<file path="src/rtl/rotfpga_cfg_pkg.sv">
// Shared types and CRC-8 helper for the rotatable-tile FPGA scan-chain loader.
package rotfpga_cfg_pkg;

  typedef enum logic [1:0] {
    ST_IDLE   = 2'd0,
    ST_LOAD   = 2'd1,
    ST_VERIFY = 2'd2,
    ST_DONE   = 2'd3
  } cfg_state_t;

  localparam logic [7:0] CRC8_POLY = 8'h07;

  // One bit-serial CRC-8 step, message bit entering at the top.
  function automatic logic [7:0] crc8_step(input logic [7:0] crc_in, input logic bit_in);
    logic fb;
    fb = crc_in[7] ^ bit_in;
    return {crc_in[6:0], 1'b0} ^ (fb ? CRC8_POLY : 8'h00);
  endfunction

endpackage

</file>
<file path="src/rtl/rotfpga_crc8.sv">
// Bit-serial CRC-8 accumulator with synchronous clear and per-bit enable.
module rotfpga_crc8
  import rotfpga_cfg_pkg::*;
(
  input  logic       clk,
  input  logic       rst_n,
  input  logic       clr,
  input  logic       en,
  input  logic       bit_in,
  output logic [7:0] crc
);

  always_ff @(posedge clk or negedge rst_n) begin
    if (!rst_n) begin
      crc <= 8'h00;
    end else if (clr) begin
      crc <= 8'h00;
    end else if (en) begin
      crc <= crc8_step(crc, bit_in);
    end
  end

endmodule

</file>
<file path="src/rtl/rotfpga_cfg_loader.sv">
// Scan-chain configuration initiator: byte stream in, MSB-first two-phase scan
// shifting, optional recirculating CRC readback, then fabric release / free-run.
module rotfpga_cfg_loader
  import rotfpga_cfg_pkg::*;
#(
  parameter int CHAIN_LEN = 256,
  parameter int CNT_W     = 16
) (
  input  logic       clk,
  input  logic       rst_n,
  input  logic       start,
  input  logic       verify,
  input  logic       run_en,
  input  logic [7:0] s_data,
  input  logic       s_valid,
  output logic       s_ready,
  output logic       sc_clk,
  output logic       sc_se,
  output logic       sc_in,
  input  logic       sc_out,
  output logic       fab_rst_n,
  output logic       busy,
  output logic       done,
  output logic       err,
  output logic [7:0] crc
);

  localparam logic [CNT_W-1:0] CHAIN_CNT = CNT_W'(CHAIN_LEN);
  localparam logic [CNT_W-1:0] CNT_ONE   = CNT_W'(1);

  cfg_state_t       state_q;
  cfg_state_t       state_d;
  logic [7:0]       sr;
  logic [3:0]       sr_cnt;
  logic [CNT_W-1:0] bit_cnt;
  logic             verify_q;
  logic [7:0]       crc_rb;

  logic             start_ok;
  logic             accept;
  logic             end_l;
  logic             end_h;
  logic             last_bit;

  // bit_cnt counts bits not yet shifted out; bits still to be accepted are
  // bit_cnt - sr_cnt, which stops byte acceptance after CHAIN_LEN/8 bytes.
  always_comb begin
    state_d  = state_q;
    s_ready  = 1'b0;
    start_ok = 1'b0;
    accept   = 1'b0;
    end_l    = 1'b0;
    end_h    = 1'b0;
    last_bit = 1'b0;
    case (state_q)
      ST_IDLE, ST_DONE: begin
        start_ok = start;
        if (start) state_d = ST_LOAD;
      end
      ST_LOAD: begin
        s_ready  = ((sr_cnt == 4'd0) || ((sr_cnt == 4'd1) && sc_clk)) &&
                   (bit_cnt > {{(CNT_W-4){1'b0}}, sr_cnt});
        accept   = s_valid && s_ready;
        end_l    = (sr_cnt != 4'd0) && !sc_clk;
        end_h    = sc_clk;
        last_bit = sc_clk && (bit_cnt == CNT_ONE);
        if (last_bit) state_d = verify_q ? ST_VERIFY : ST_DONE;
      end
      ST_VERIFY: begin
        end_l    = !sc_clk;
        end_h    = sc_clk;
        last_bit = sc_clk && (bit_cnt == CNT_ONE);
        if (last_bit) state_d = ST_DONE;
      end
      default: ;
    endcase
  end

  always_ff @(posedge clk or negedge rst_n) begin
    if (!rst_n) state_q <= ST_IDLE;
    else        state_q <= state_d;
  end

  always_ff @(posedge clk or negedge rst_n) begin
    if (!rst_n) begin
      sr        <= 8'h00;
      sr_cnt    <= 4'd0;
      bit_cnt   <= '0;
      verify_q  <= 1'b0;
      sc_clk    <= 1'b0;
      sc_se     <= 1'b0;
      fab_rst_n <= 1'b0;
      busy      <= 1'b0;
      done      <= 1'b0;
      err       <= 1'b0;
    end else begin
      case (state_q)
        ST_IDLE, ST_DONE: begin
          if (start) begin
            busy      <= 1'b1;
            done      <= 1'b0;
            err       <= 1'b0;
            sc_se     <= 1'b1;
            fab_rst_n <= 1'b0;
            sc_clk    <= 1'b0;
            bit_cnt   <= CHAIN_CNT;
            sr_cnt    <= 4'd0;
            verify_q  <= verify;
          end else begin
            sc_clk <= run_en ? ~sc_clk : 1'b0;
          end
        end
        ST_LOAD: begin
          if (end_l) sc_clk <= 1'b1;
          if (end_h) begin
            sc_clk  <= 1'b0;
            sr      <= {sr[6:0], 1'b0};
            sr_cnt  <= sr_cnt - 4'd1;
            bit_cnt <= bit_cnt - CNT_ONE;
          end
          // A byte taken during the last H replaces the drained register.
          if (accept) begin
            sr     <= s_data;
            sr_cnt <= 4'd8;
          end
          if (last_bit) begin
            if (verify_q) begin
              bit_cnt <= CHAIN_CNT;
            end else begin
              busy      <= 1'b0;
              done      <= 1'b1;
              sc_se     <= 1'b0;
              fab_rst_n <= 1'b1;
            end
          end
        end
        ST_VERIFY: begin
          if (end_l) sc_clk <= 1'b1;
          if (end_h) begin
            sc_clk  <= 1'b0;
            bit_cnt <= bit_cnt - CNT_ONE;
          end
          if (last_bit) begin
            busy      <= 1'b0;
            done      <= 1'b1;
            err       <= (crc_rb != crc);
            sc_se     <= 1'b0;
            fab_rst_n <= 1'b1;
          end
        end
        default: ;
      endcase
    end
  end

  // Readback recirculates scan-out straight back into scan-in.
  assign sc_in = (state_q == ST_VERIFY) ? sc_out : sr[7];

  rotfpga_crc8 u_crc_load (
    .clk    (clk),
    .rst_n  (rst_n),
    .clr    (start_ok),
    .en     ((state_q == ST_LOAD) && end_l),
    .bit_in (sr[7]),
    .crc    (crc)
  );

  rotfpga_crc8 u_crc_readback (
    .clk    (clk),
    .rst_n  (rst_n),
    .clr    (start_ok),
    .en     ((state_q == ST_VERIFY) && end_l),
    .bit_in (sc_out),
    .crc    (crc_rb)
  );

endmodule

</file>
<file path="config.mk">
export PLATFORM = asap7
export DESIGN_NAME = rotfpga_cfg_loader
export DESIGN_NICKNAME = d
export VERILOG_FILES = /design/src/rtl/rotfpga_cfg_pkg.sv /design/src/rtl/rotfpga_crc8.sv /design/src/rtl/rotfpga_cfg_loader.sv
export SDC_FILE = /design/constraint.sdc
export NUM_CORES = 1
export LEC_CHECK = 0
export ABC_AREA = 1
export BUFFER_PORTS_ARGS = -buffer_cell BUFx2_ASAP7_75t_R
export CAP_MARGIN = 0
export CELL_PAD_IN_SITES_DETAIL_PLACEMENT = 1
export CELL_PAD_IN_SITES_GLOBAL_PLACEMENT = 1
export CORE_UTILIZATION = 45
export CORNER = BC
export CTS_BUF_LIST = BUFx8_ASAP7_75t_R BUFx16f_ASAP7_75t_R
export DETAILED_ROUTE_END_ITERATION = 16
export PLACE_DENSITY_LB_ADDON = 0.05
export SLEW_MARGIN = 0
export SYNTH_ARGS = -nofsm -noshare
export SYNTH_HDL_FRONTEND = slang
export SYNTH_SLANG_ARGS = --single-unit
</file>
<file path="constraint.sdc">
# times in ps, capacitances in fF
create_clock -name clk -period 618 [get_ports clk]
set_input_delay 123.6 -clock clk [delete_from_list [all_inputs] [get_ports clk]]
set_output_delay 123.6 -clock clk [all_outputs]
set_load 10 [all_outputs]
</file>
==> metrics.md, run 1 <==
| Metric | Value |
|---|---|
| Gates resized, CTS repair | `0` |
| Total of max-cap violations | `0` |
| Die Ht | `12.3 µm` |
| F_max | `2740 MHz` |
| Max stage delay on crit path | `56 ps` |
| M3 Use GR | `15.0%` |
| Static leakage | `26.3 nW` |
| M4 WL | `41 µm` |
| M4 usage | `1.86%` |
| Via count | `2998` |
| Worst path arrival time | `242 ps` |
| Final Hold Viols | `0` |
| PD cells | `13800 nW/µm²` |
| Vias in the first global route | `2962` |
| Yosys warns | `1` |
| Most used cell, CP | `NAND2x2` |
| Grt ovf | `0` |
| DP Worst Slack | `295 ps` |
| Synth unique cells | `34` |
| Most frequent cells in the layout | `INVx1, DFFASRHQNx1, TIEHIx1` |
| Post-synth ARST share | `100%` |
| Num CTS Buffers | `5` |
| Slew headroom | `45.9%` |
| Largest family of logic cells by synthesized area | `simple AND/OR/NAND/NOR gates` |
| Vias per cell | `6.13` |
| Crit start category | `flip-flop` |
| CP Cell Sequence | `NAND2x2 > NOR2x2 > NAND2x2 > NOR2x1 > AOI21x1 > BUFx2` |
| Final Max Tran Viols | `0` |
| Core Area | `102 µm²` |
| M2 GRT Util | `16.4%` |
| ANT nets after route | `0` |
| Status | `completed` |
| Global Route Usage Sum | `7.23%` |
| Least-Margin Pin Slew | `173 ps` |
| Setup violators final | `0` |
| Synth Flop Type | `DFFASRHQNx1` |
| Fin nets | `429` |
| Area Growth Syn to Fin | `14.2%` |
| Initial Util | `46.6%` |
| Final Worst Setup Slack | `253 ps` |
| Post-synthesis adder-cell area fraction | `0%` |
| Post-synthesis compound-gate area fraction | `19.8%` |
| Worst Path Required | `494 ps` |
| Buf/Inv on CP | `1` |
| Setup TNS | `0 ps` |
| Worst setup EP type | `output pin` |
| Die ar. | `151 µm²` |
| WS Path Type | `flip-flop to output pin` |
| Register bit total from synthesis | `51` |
| Pre-Repair DR Iteration Count | `3` |
| Simple-gate share of the synthesized area | `23.5%` |
| Worst skew pair latency | `39 ps` |
| Crit-path slowest cell | `DFFASRHQNx1` |
| PortBufs | `30` |
| First-pass GRT wire length | `1390 µm` |
| Initial detailed-routing violation count | `110` |
| DP HPWL | `650 µm` |
| Die Width | `12.3 µm` |
| Clock skew | `2.65 ps` |
| Mapped Cells | `336` |
| DRT M2 WL | `346 µm` |
| Crit-path leading delay family | `simple AND/OR/NAND/NOR gates` |
| Share of layout cells above drive strength 1 | `22.4%` |
| Number of I/O pins | `31` |
| GR peak layer | `M2` |
| Clk buf depth | `2` |
| Synth Cell Area | `47.5 µm²` |
| Final worst path period need | `365 ps` |
| M3 wire len | `425 µm` |
| GPL Wtd Cong | `0.511` |
| Crit path max fanout | `10` |
| Rows | `37` |
| Post-route clock period utilization | `59.1%` |
| Post-synthesis xor/xnor area fraction | `7.43%` |
| DRC viols | `0` |
| Hold/Removal Path Class | `flip-flop to flip-flop` |
| Routed wire length | `837 µm` |
| RSZ-0062 raised after global routing | `false` |
| Clock-pin slew on the worst setup and hold paths | `15 ps` |
| Hold_buf cts | `0` |
| CTS tree | `done` |
| Wire length per cell | `1.71 µm` |
| Total clock sinks | `51` |
| Number of setup buffers added after CTS | `0` |
| Clk Tree Root Cell | `BUFx8` |
| Seq/Total Area, Yosys | `40.7%` |
| H-tree depth reported by CTS | `2` |
| Number of antenna repair diodes | `0` |
| Largest net degree at the start of global routing | `52` |
| Synthesized area per cell | `0.141 µm²` |
| Peak VDD IR | `4660 µV` |
| Most common cell after layout, fill and taps aside | `INVx1` |
[cells in the mapped netlist, types with 8 or more instances]
cell          n  share of area [%]
AO32x1        8                2.0
NAND3x1      14                4.7
XOR2x2       11                3.7
NOR2x1       27                5.0
OAI21x1      28                6.9
AND3x1       10                1.8
AO21x1       11                2.0
AND2x2        9                1.7
XNOR2x2      11                3.7
NAND2x1      26                4.8
AOI21x1      16                3.9
AO22x1        9                2.5
DFFASRHQNx1  51                 41
INVx1        59                5.4
[worst paths after layout]
kind                                  from           endpoint  slack (ps)  cells after the start
worst max-delay path            bit_cnt[4]            s_ready         253                      6
worst min-delay path                   err                err          39                      1
worst max register to register      sc_clk          sr_cnt[2]         328                      7
worst min register to register         err                err          39                      1
max in group asynchronous            rst_n  u_crc_load.crc[2]         465                      1
min in group asynchronous            rst_n         bit_cnt[7]         115                      1
[sequential cells by signal (all words and copies together), names as in the netlist, 2 cells and up]
name and flops:
bit_cnt 16, sr 8, state_q 2, u_crc_readback.crc 8, sr_cnt 4, u_crc_load.crc 8
[report_power, final]
| group | switching (mW) | internal [mW] | total, mW |
|---|---|---|---|
| clock | 0.0437 | 0.0462 | 0.0899 |
| sequential | 0.0474 | 0.156 | 0.203 |
| combinational | 0.285 | 0.168 | 0.454 |
| total | 0.377 | 0.370 | 0.746 |
[logic make-up after synthesis]
family,count (synthesis)
and+or+nand+nor,106
AOI/OAI and AO/OA,82
buffers and inverters,74
DFF,51
xor gates and xnor gates,22
other,1
[area by class of cell]
class	count	area [µm²]
Inverter	65	2.97
Sequential cell	51	19.3
Multi-Input combinational cell	210	24.1
Tap cell	74	2.16
Clock inverter	2	0.175
Timing Repair Buffer	30	2.19
Clock buffer	6	1.05
Tie cell	51	2.23
Fill cell	716	47.7
[through the flow]
stage | area, µm² | cells | utilization (%) | hold WS (ps) | power, mW
global route | 54.2 | 489 | 53.2 | 41.0 | 0.778
global placement | 53.0 | 481 | 52.0 | 38.0 | 0.658
CTS | 54.2 | 489 | 53.2 | 39.6 | 0.753
finish | 54.2 | 489 | 53.2 | 39.0 | 0.746
detailed placement | 53.0 | 481 | 52.0 | 39.4 | 0.663
floorplan | 49.7 | 386 | - | 36.9 | 0.606
[per-layer routing]
| metal | share of wire, % | up-vias |
|---|---|---|
| M7 | 0 | - |
| M6 | 0 | 0 |
| M5 | 2.9 | 0 |
| M4 | 4.9 | 26 |
| M3 | 51 | 90 |
| M2 | 41 | 1695 |
| M1 | - | 1187 |
Power figures use the tool's default switching activity.
==> run 2, diff against run 1 <==
--- a/config.mk
+++ b/config.mk
@@ -5,7 +5,7 @@
 export SDC_FILE = /design/constraint.sdc
 export NUM_CORES = 1
 export LEC_CHECK = 0
-export ABC_AREA = 1
+export ABC_AREA = 0
 export BUFFER_PORTS_ARGS = -buffer_cell BUFx2_ASAP7_75t_R
 export CAP_MARGIN = 0
 export CELL_PAD_IN_SITES_DETAIL_PLACEMENT = 1
==> constraint.sdc (replaced) <==
# times in ps, capacitances in fF
create_clock -name clk -period 370 [get_ports clk]
set_input_delay 74 -clock clk [delete_from_list [all_inputs] [get_ports clk]]
set_output_delay 74 -clock clk [all_outputs]
set_load 10 [all_outputs]
==> run 2 against run 1 <==
Against the previous run: clock skew up 0.38 ps; critical endpoint unchanged; first-iteration DRC count down 47%; sequential share of layout area up 3.0 points; critical path type unchanged.
==> metrics.md, run 2 <==
| Metric | Value |
|---|---|
| Post-synthesis compound-gate area fraction | `19.3%` |
| Global Route Usage Sum | `7.40%` |
| Clk buf depth | `2` |
| Static leakage | `25.0 nW` |
| GPL Wtd Cong | `0.528` |
| Fin nets | `375` |
| Slew headroom | `45.6%` |
| Post-synthesis xor/xnor area fraction | `8.84%` |
| Initial Util | `45.9%` |
| PortBufs | `30` |
| DP HPWL | `593 µm` |
| Layout filler cell count | `642` |
| Die Width | `11.9 µm` |
| Register bit total from synthesis | `51` |
| Crit start category | `flip-flop` |
| Simple-gate share of the synthesized area | `21.8%` |
| Largest family of logic cells by synthesized area | `simple AND/OR/NAND/NOR gates` |
| Status | `completed` |
| Total of max-cap violations | `0` |
| Number of flip-flops in the largest register | `16` |
| Setup TNS | `0 ps` |
| CTS tree | `done` |
| Die Ht | `11.9 µm` |
| Worst setup EP type | `output pin` |
| Worst Path Required | `296 ps` |
| Most common cell in the netlist | `DFFASRHQNx1` |
| F_max | `3130 MHz` |
| Post-synthesis adder-cell area fraction | `0%` |
| Number of antenna repair diodes | `0` |
| Synth Flop Type | `DFFASRHQNx1` |
| Core Area | `95.5 µm²` |
| Clock-pin slew on the worst setup and hold paths | `16 ps` |
| Rows | `36` |
| Max stage delay on crit path | `53 ps` |
| Largest cells by area after synthesis | `DFFASRHQNx1, XNOR2x2, AND2x2, AND3x1, OA211x2` |
| Largest Register | `bit_cnt` |
| Clock skew | `3.03 ps` |
| Via count | `2893` |
| Most frequent cells in the layout | `DFFASRHQNx1, TIEHIx1, BUFx2` |
| Largest net degree at the start of global routing | `52` |
| CP Cell Sequence | `AND3x1 > NAND3x1 > OR2x2 > AND3x1 > BUFx2` |
| Hold_buf cts | `0` |
| Top cell type by total area after synthesis | `DFFASRHQNx1` |
| Least-Margin Pin Slew | `174 ps` |
| Post-route clock period utilization | `86.3%` |
| Seq/Total Area, Yosys | `44.1%` |
| Routed wire length | `820 µm` |
| Number of I/O pins | `31` |
| Final worst path period need | `319 ps` |
| Gates resized, CTS repair | `0` |
| Vias in the first global route | `2848` |
| Mapped Cells | `290` |
| ANT nets after route | `0` |
| Most used cell, CP | `AND3x1` |
| H-tree depth reported by CTS | `2` |
| Initial detailed-routing violation count | `58` |
| DP Cell Count | `425` |
| Total clock sinks | `51` |
| Synth Cell Area | `43.9 µm²` |
| Peak VDD IR | `5760 µV` |
| Worst path arrival time | `245 ps` |
| PD cells | `25700 nW/µm²` |
| RSZ-0062 raised after global routing | `false` |
| Die ar. | `141 µm²` |
| DRC viols | `0` |
| Setup violators final | `0` |
| Yosys warns | `1` |
| Final Worst Setup Slack | `50.7 ps` |
| Post-synth ARST share | `100%` |
| Fin cells | `433` |
| Buf/Inv on CP | `1` |
| Crit-path slowest cell | `DFFASRHQNx1` |
| Area Growth Syn to Fin | `14.0%` |
| Final Max Tran Viols | `0` |
| WS Path Type | `flip-flop to output pin` |
| Synth unique cells | `37` |
| Final core utilization | `52.3%` |
| Wire length per cell | `1.89 µm` |
| First-pass GRT wire length | `1340 µm` |
| DP Worst Slack | `94.4 ps` |
| List of most frequent post-synthesis cells | `DFFASRHQNx1, INVx1, AND2x2, AND3x1, OR3x1` |
| Clk Tree Root Cell | `BUFx8` |
| Pre-Repair DR Iteration Count | `3` |
| Worst skew pair latency | `38 ps` |
| Grt ovf | `0` |
| Crit path max fanout | `13` |
| Share of layout cells above drive strength 1 | `33.0%` |
| Vias per cell | `6.68` |
| Num CTS Buffers | `5` |
| Synth top area share | `44.1%` |
| Hold/Removal Path Class | `flip-flop to flip-flop` |
| Synthesized area per cell | `0.151 µm²` |
| Final Hold Viols | `0` |
| Number of setup buffers added after CTS | `0` |
| Crit-path leading delay family | `simple AND/OR/NAND/NOR gates` |
run 2: power by group:
part	switching, mW	total, mW	leakage [nW]	internal [mW]
clock	0.0771	0.144	0.973	0.0672
sequential	0.112	0.415	5.64	0.303
combinational	0.380	0.724	18.4	0.344
run 2: final timing paths:
| check | start | to | slack (ps) | cells past startpoint |
|---|---|---|---|---|
| max in group asynchronous | rst_n | bit_cnt[13] | 269 | 1 |
| max | bit_cnt[4] | s_ready | 51 | 5 |
| min | u_crc_readback.crc[3] | u_crc_readback.crc[4] | 42 | 1 |
| min reg2reg | u_crc_readback.crc[3] | u_crc_readback.crc[4] | 42 | 1 |
| max reg2reg | state_q[1] | bit_cnt[15] | 120 | 5 |
| min in group asynchronous | rst_n | sr[3] | 65 | 1 |
run 2: stage by stage:
step	hold slack (ps)	cell area [µm²]	power, mW
4_1_cts	42.3	50.0	1.29
3_3_place_gp	41.9	48.8	1.14
6_report	42.1	50.0	1.28
3_5_place_dp	42.1	48.8	1.14
5_1_grt	43.4	50.0	1.33
2_1_floorplan	39.8	46.0	1.08
run 2: routing by layer:
metal,up-vias,routed length (µm),track usage (%)
M7,-,0,0
M6,0,0,0
M5,0,21,1.78
M4,21,45,1.77
M3,93,427,15.9
M2,1687,325,16.5
M1,1092,-,-
run 2: logic make-up (layout without fill, tap and decap cells):
| group | after synthesis | after routing |
|---|---|---|
| other cells | 1 | 51 |
| simple gates | 98 | 98 |
| flops | 51 | 51 |
| buf+inv | 41 | 62 |
| xor+xnor | 24 | 24 |
| compound gates | 75 | 75 |
run 2: final cells by class:
class | count | area (µm²) | share of cell area, %
clock buffers | 5 | 0.875 | 1.75
clock inverters | 3 | 0.277 | 0.554
inverters | 24 | 1.06 | 2.13
multi-input cells | 197 | 21.9 | 43.9
flip-flops and latches | 51 | 19.3 | 38.7
well taps | 72 | 2.10 | 4.20
tie cells | 51 | 2.23 | 4.46
repair buffers | 30 | 2.19 | 4.37
==> run 3, diff against run 2 <==
--- a/config.mk
+++ b/config.mk
@@ -6,14 +6,15 @@
 export NUM_CORES = 1
 export LEC_CHECK = 0
 export ABC_AREA = 0
-export BUFFER_PORTS_ARGS = -buffer_cell BUFx2_ASAP7_75t_R
 export CAP_MARGIN = 0
 export CELL_PAD_IN_SITES_DETAIL_PLACEMENT = 1
 export CELL_PAD_IN_SITES_GLOBAL_PLACEMENT = 1
+export CORE_MARGIN = 0.75
 export CORE_UTILIZATION = 45
 export CORNER = BC
 export CTS_BUF_LIST = BUFx8_ASAP7_75t_R BUFx16f_ASAP7_75t_R
 export DETAILED_ROUTE_END_ITERATION = 16
+export DONT_BUFFER_PORTS = 1
 export PLACE_DENSITY_LB_ADDON = 0.05
 export SLEW_MARGIN = 0
 export SYNTH_ARGS = -nofsm -noshare
==> run 3 against run 2 <==
Against the previous run: power decreased by 2.5%; critical path type unchanged; clock power barely moved; largest cell class unchanged; routed wire length fell by 4.0%; clock-buffer cell count did not move; via count is 5.0% lower; register-to-register slack worse by 2 ps; clock skew down 0.18 ps.
==> metrics.md, run 3 (same netlist as run 2, synthesis figures left out) <==
| Metric | Value |
|---|---|
| Status | `completed` |
| Final Worst Setup Slack | `49.7 ps` |
| DP Worst Slack | `93.5 ps` |
| Comb pwr share | `55.2%` |
| Setup TNS | `0 ps` |
| GPL Wtd Cong | `0.540` |
| Reg power frac | `33.2%` |
| CTS tree | `done` |
| ANT nets after route | `0` |
| CP Cell Sequence | `AND3x1 > NAND3x1 > OR2x2 > AND3x1` |
| Via count | `2749` |
| Most used cell, CP | `AND3x1` |
| H-tree depth reported by CTS | `2` |
| Final worst path period need | `320 ps` |
| Number of antenna repair diodes | `0` |
| Peak VDD IR | `5770 µV` |
| PortBufs | `0` |
| Number of I/O pins | `31` |
| Initial detailed-routing violation count | `72` |
| Worst Path Required | `296 ps` |
| Global Route Usage Sum | `8.04%` |
| Die Ht | `11.4 µm` |
| Fin nets | `345` |
| Crit start category | `flip-flop` |
| Setup violators final | `0` |
| RSZ-0062 raised after global routing | `false` |
| Clock power frac | `11.5%` |
| Hold_buf cts | `0` |
| Total of max-cap violations | `0` |
| DRT M2 WL | `302 µm` |
| Most frequent cells in the layout | `DFFASRHQNx1, TIEHIx1, INVx1` |
| Clk buf depth | `2` |
| Share of layout cells above drive strength 1 | `26.9%` |
| Largest Register | `bit_cnt` |
| Final Hold Viols | `0` |
| Total power | `1.25 mW` |
| Switch share | `44.6%` |
| PD cells | `26200 nW/µm²` |
| Crit-path slowest cell | `DFFASRHQNx1` |
| F_max | `3120 MHz` |
| Clock-pin slew on the worst setup and hold paths | `16 ps` |
| DP HPWL | `576 µm` |
| Gates resized, CTS repair | `0` |
| Worst path arrival time | `246 ps` |
| Least-Margin Pin Slew | `139 ps` |
| Rows | `36` |
| First-pass GRT wire length | `1300 µm` |
| Grt ovf | `0` |
| Hold slack | `16.2 ps` |
| Clk Tree Root Cell | `BUFx8` |
| Die ar. | `129 µm²` |
| WS Path Type | `flip-flop to output pin` |
| Slew headroom | `56.6%` |
| Die Width | `11.4 µm` |
| Num CTS Buffers | `5` |
| DP Cell Count | `395` |
| Wire length per cell | `1.95 µm` |
| Clock skew | `2.85 ps` |
| Area Growth Syn to Fin | `9.01%` |
| DRC viols | `0` |
| Vias per cell | `6.82` |
| Routed wire length | `787 µm` |
| Vias in the first global route | `2705` |
| Crit path max fanout | `13` |
| Net Switching | `557 µW` |
| Number of setup buffers added after CTS | `0` |
| Largest net degree at the start of global routing | `52` |
| Hold/Removal Path Class | `input port to asynchronous set/reset pin` |
| Final Max Tran Viols | `0` |
| Static leakage | `23.5 nW` |
| Fin cells | `403` |
| M4 WL | `54 µm` |
| M3 wire len | `402 µm` |
| Post-route clock period utilization | `86.6%` |
| Internal cell power | `693 µW` |
| Max stage delay on crit path | `54 ps` |
| Core Area | `95.5 µm²` |
| Number of flip-flops in the largest register | `16` |
| Pre-Repair DR Iteration Count | `3` |
| Total clock sinks | `51` |
| Worst skew pair latency | `39 ps` |
| Worst setup EP type | `output pin` |
| Initial Util | `45.9%` |
run 3: through the flow:
stage	utilization, %	area [µm²]
final	50.0	47.8
after CTS	50.0	47.8
after global placement	48.8	46.7
after global routing	50.0	47.8
after floorplan	-	46.0
after detailed placement	48.8	46.7
run 3: cell type report:
class / count / area, µm²
inverter: 24 / 1.06
clock inverter: 3 / 0.277
multi-input combinational: 197 / 21.9
tap: 72 / 2.10
sequential: 51 / 19.3
clock buffer: 5 / 0.875
tie: 51 / 2.23
fill: 633 / 47.7
run 3: critical path: cells and delay by family, from the launching register on:
kind | cells | cell delay (ps)
AND/OR/NAND/NOR | 4 | 148
flip-flops | 1 | 54
run 3: metal layers:
metal	vias up	share of wire (%)	GRT usage, %
M7	-	0	0
M6	0	0	0
M5	0	3.6	2.39
M4	27	6.9	2.14
M3	92	51	17.3
M2	1598	38	17.3
M1	1032	-	-
run 3: path summary, 6_finish.rpt:
path / cells past startpoint / end / slack (ps) / from
min: 0 / bit_cnt[5] / 16 / rst_n
max in group asynchronous: 0 / sc_clk / 331 / rst_n
max: 4 / s_ready / 50 / bit_cnt[4]
min in group clk: 1 / verify_q / 36 / verify
max reg2reg: 5 / bit_cnt[15] / 118 / state_q[1]
min reg2reg: 1 / u_crc_readback.crc[3] / 42 / u_crc_readback.crc[2]
run 3: power by group through the flow:
stage,clock (mW),combinational (mW),sequential [mW]
floorplan,0,0.687,0.393
global route,0.152,0.720,0.424
CTS,0.146,0.694,0.417
detailed placement,0,0.691,0.422
finish,0.144,0.691,0.416
global placement,0,0.686,0.419
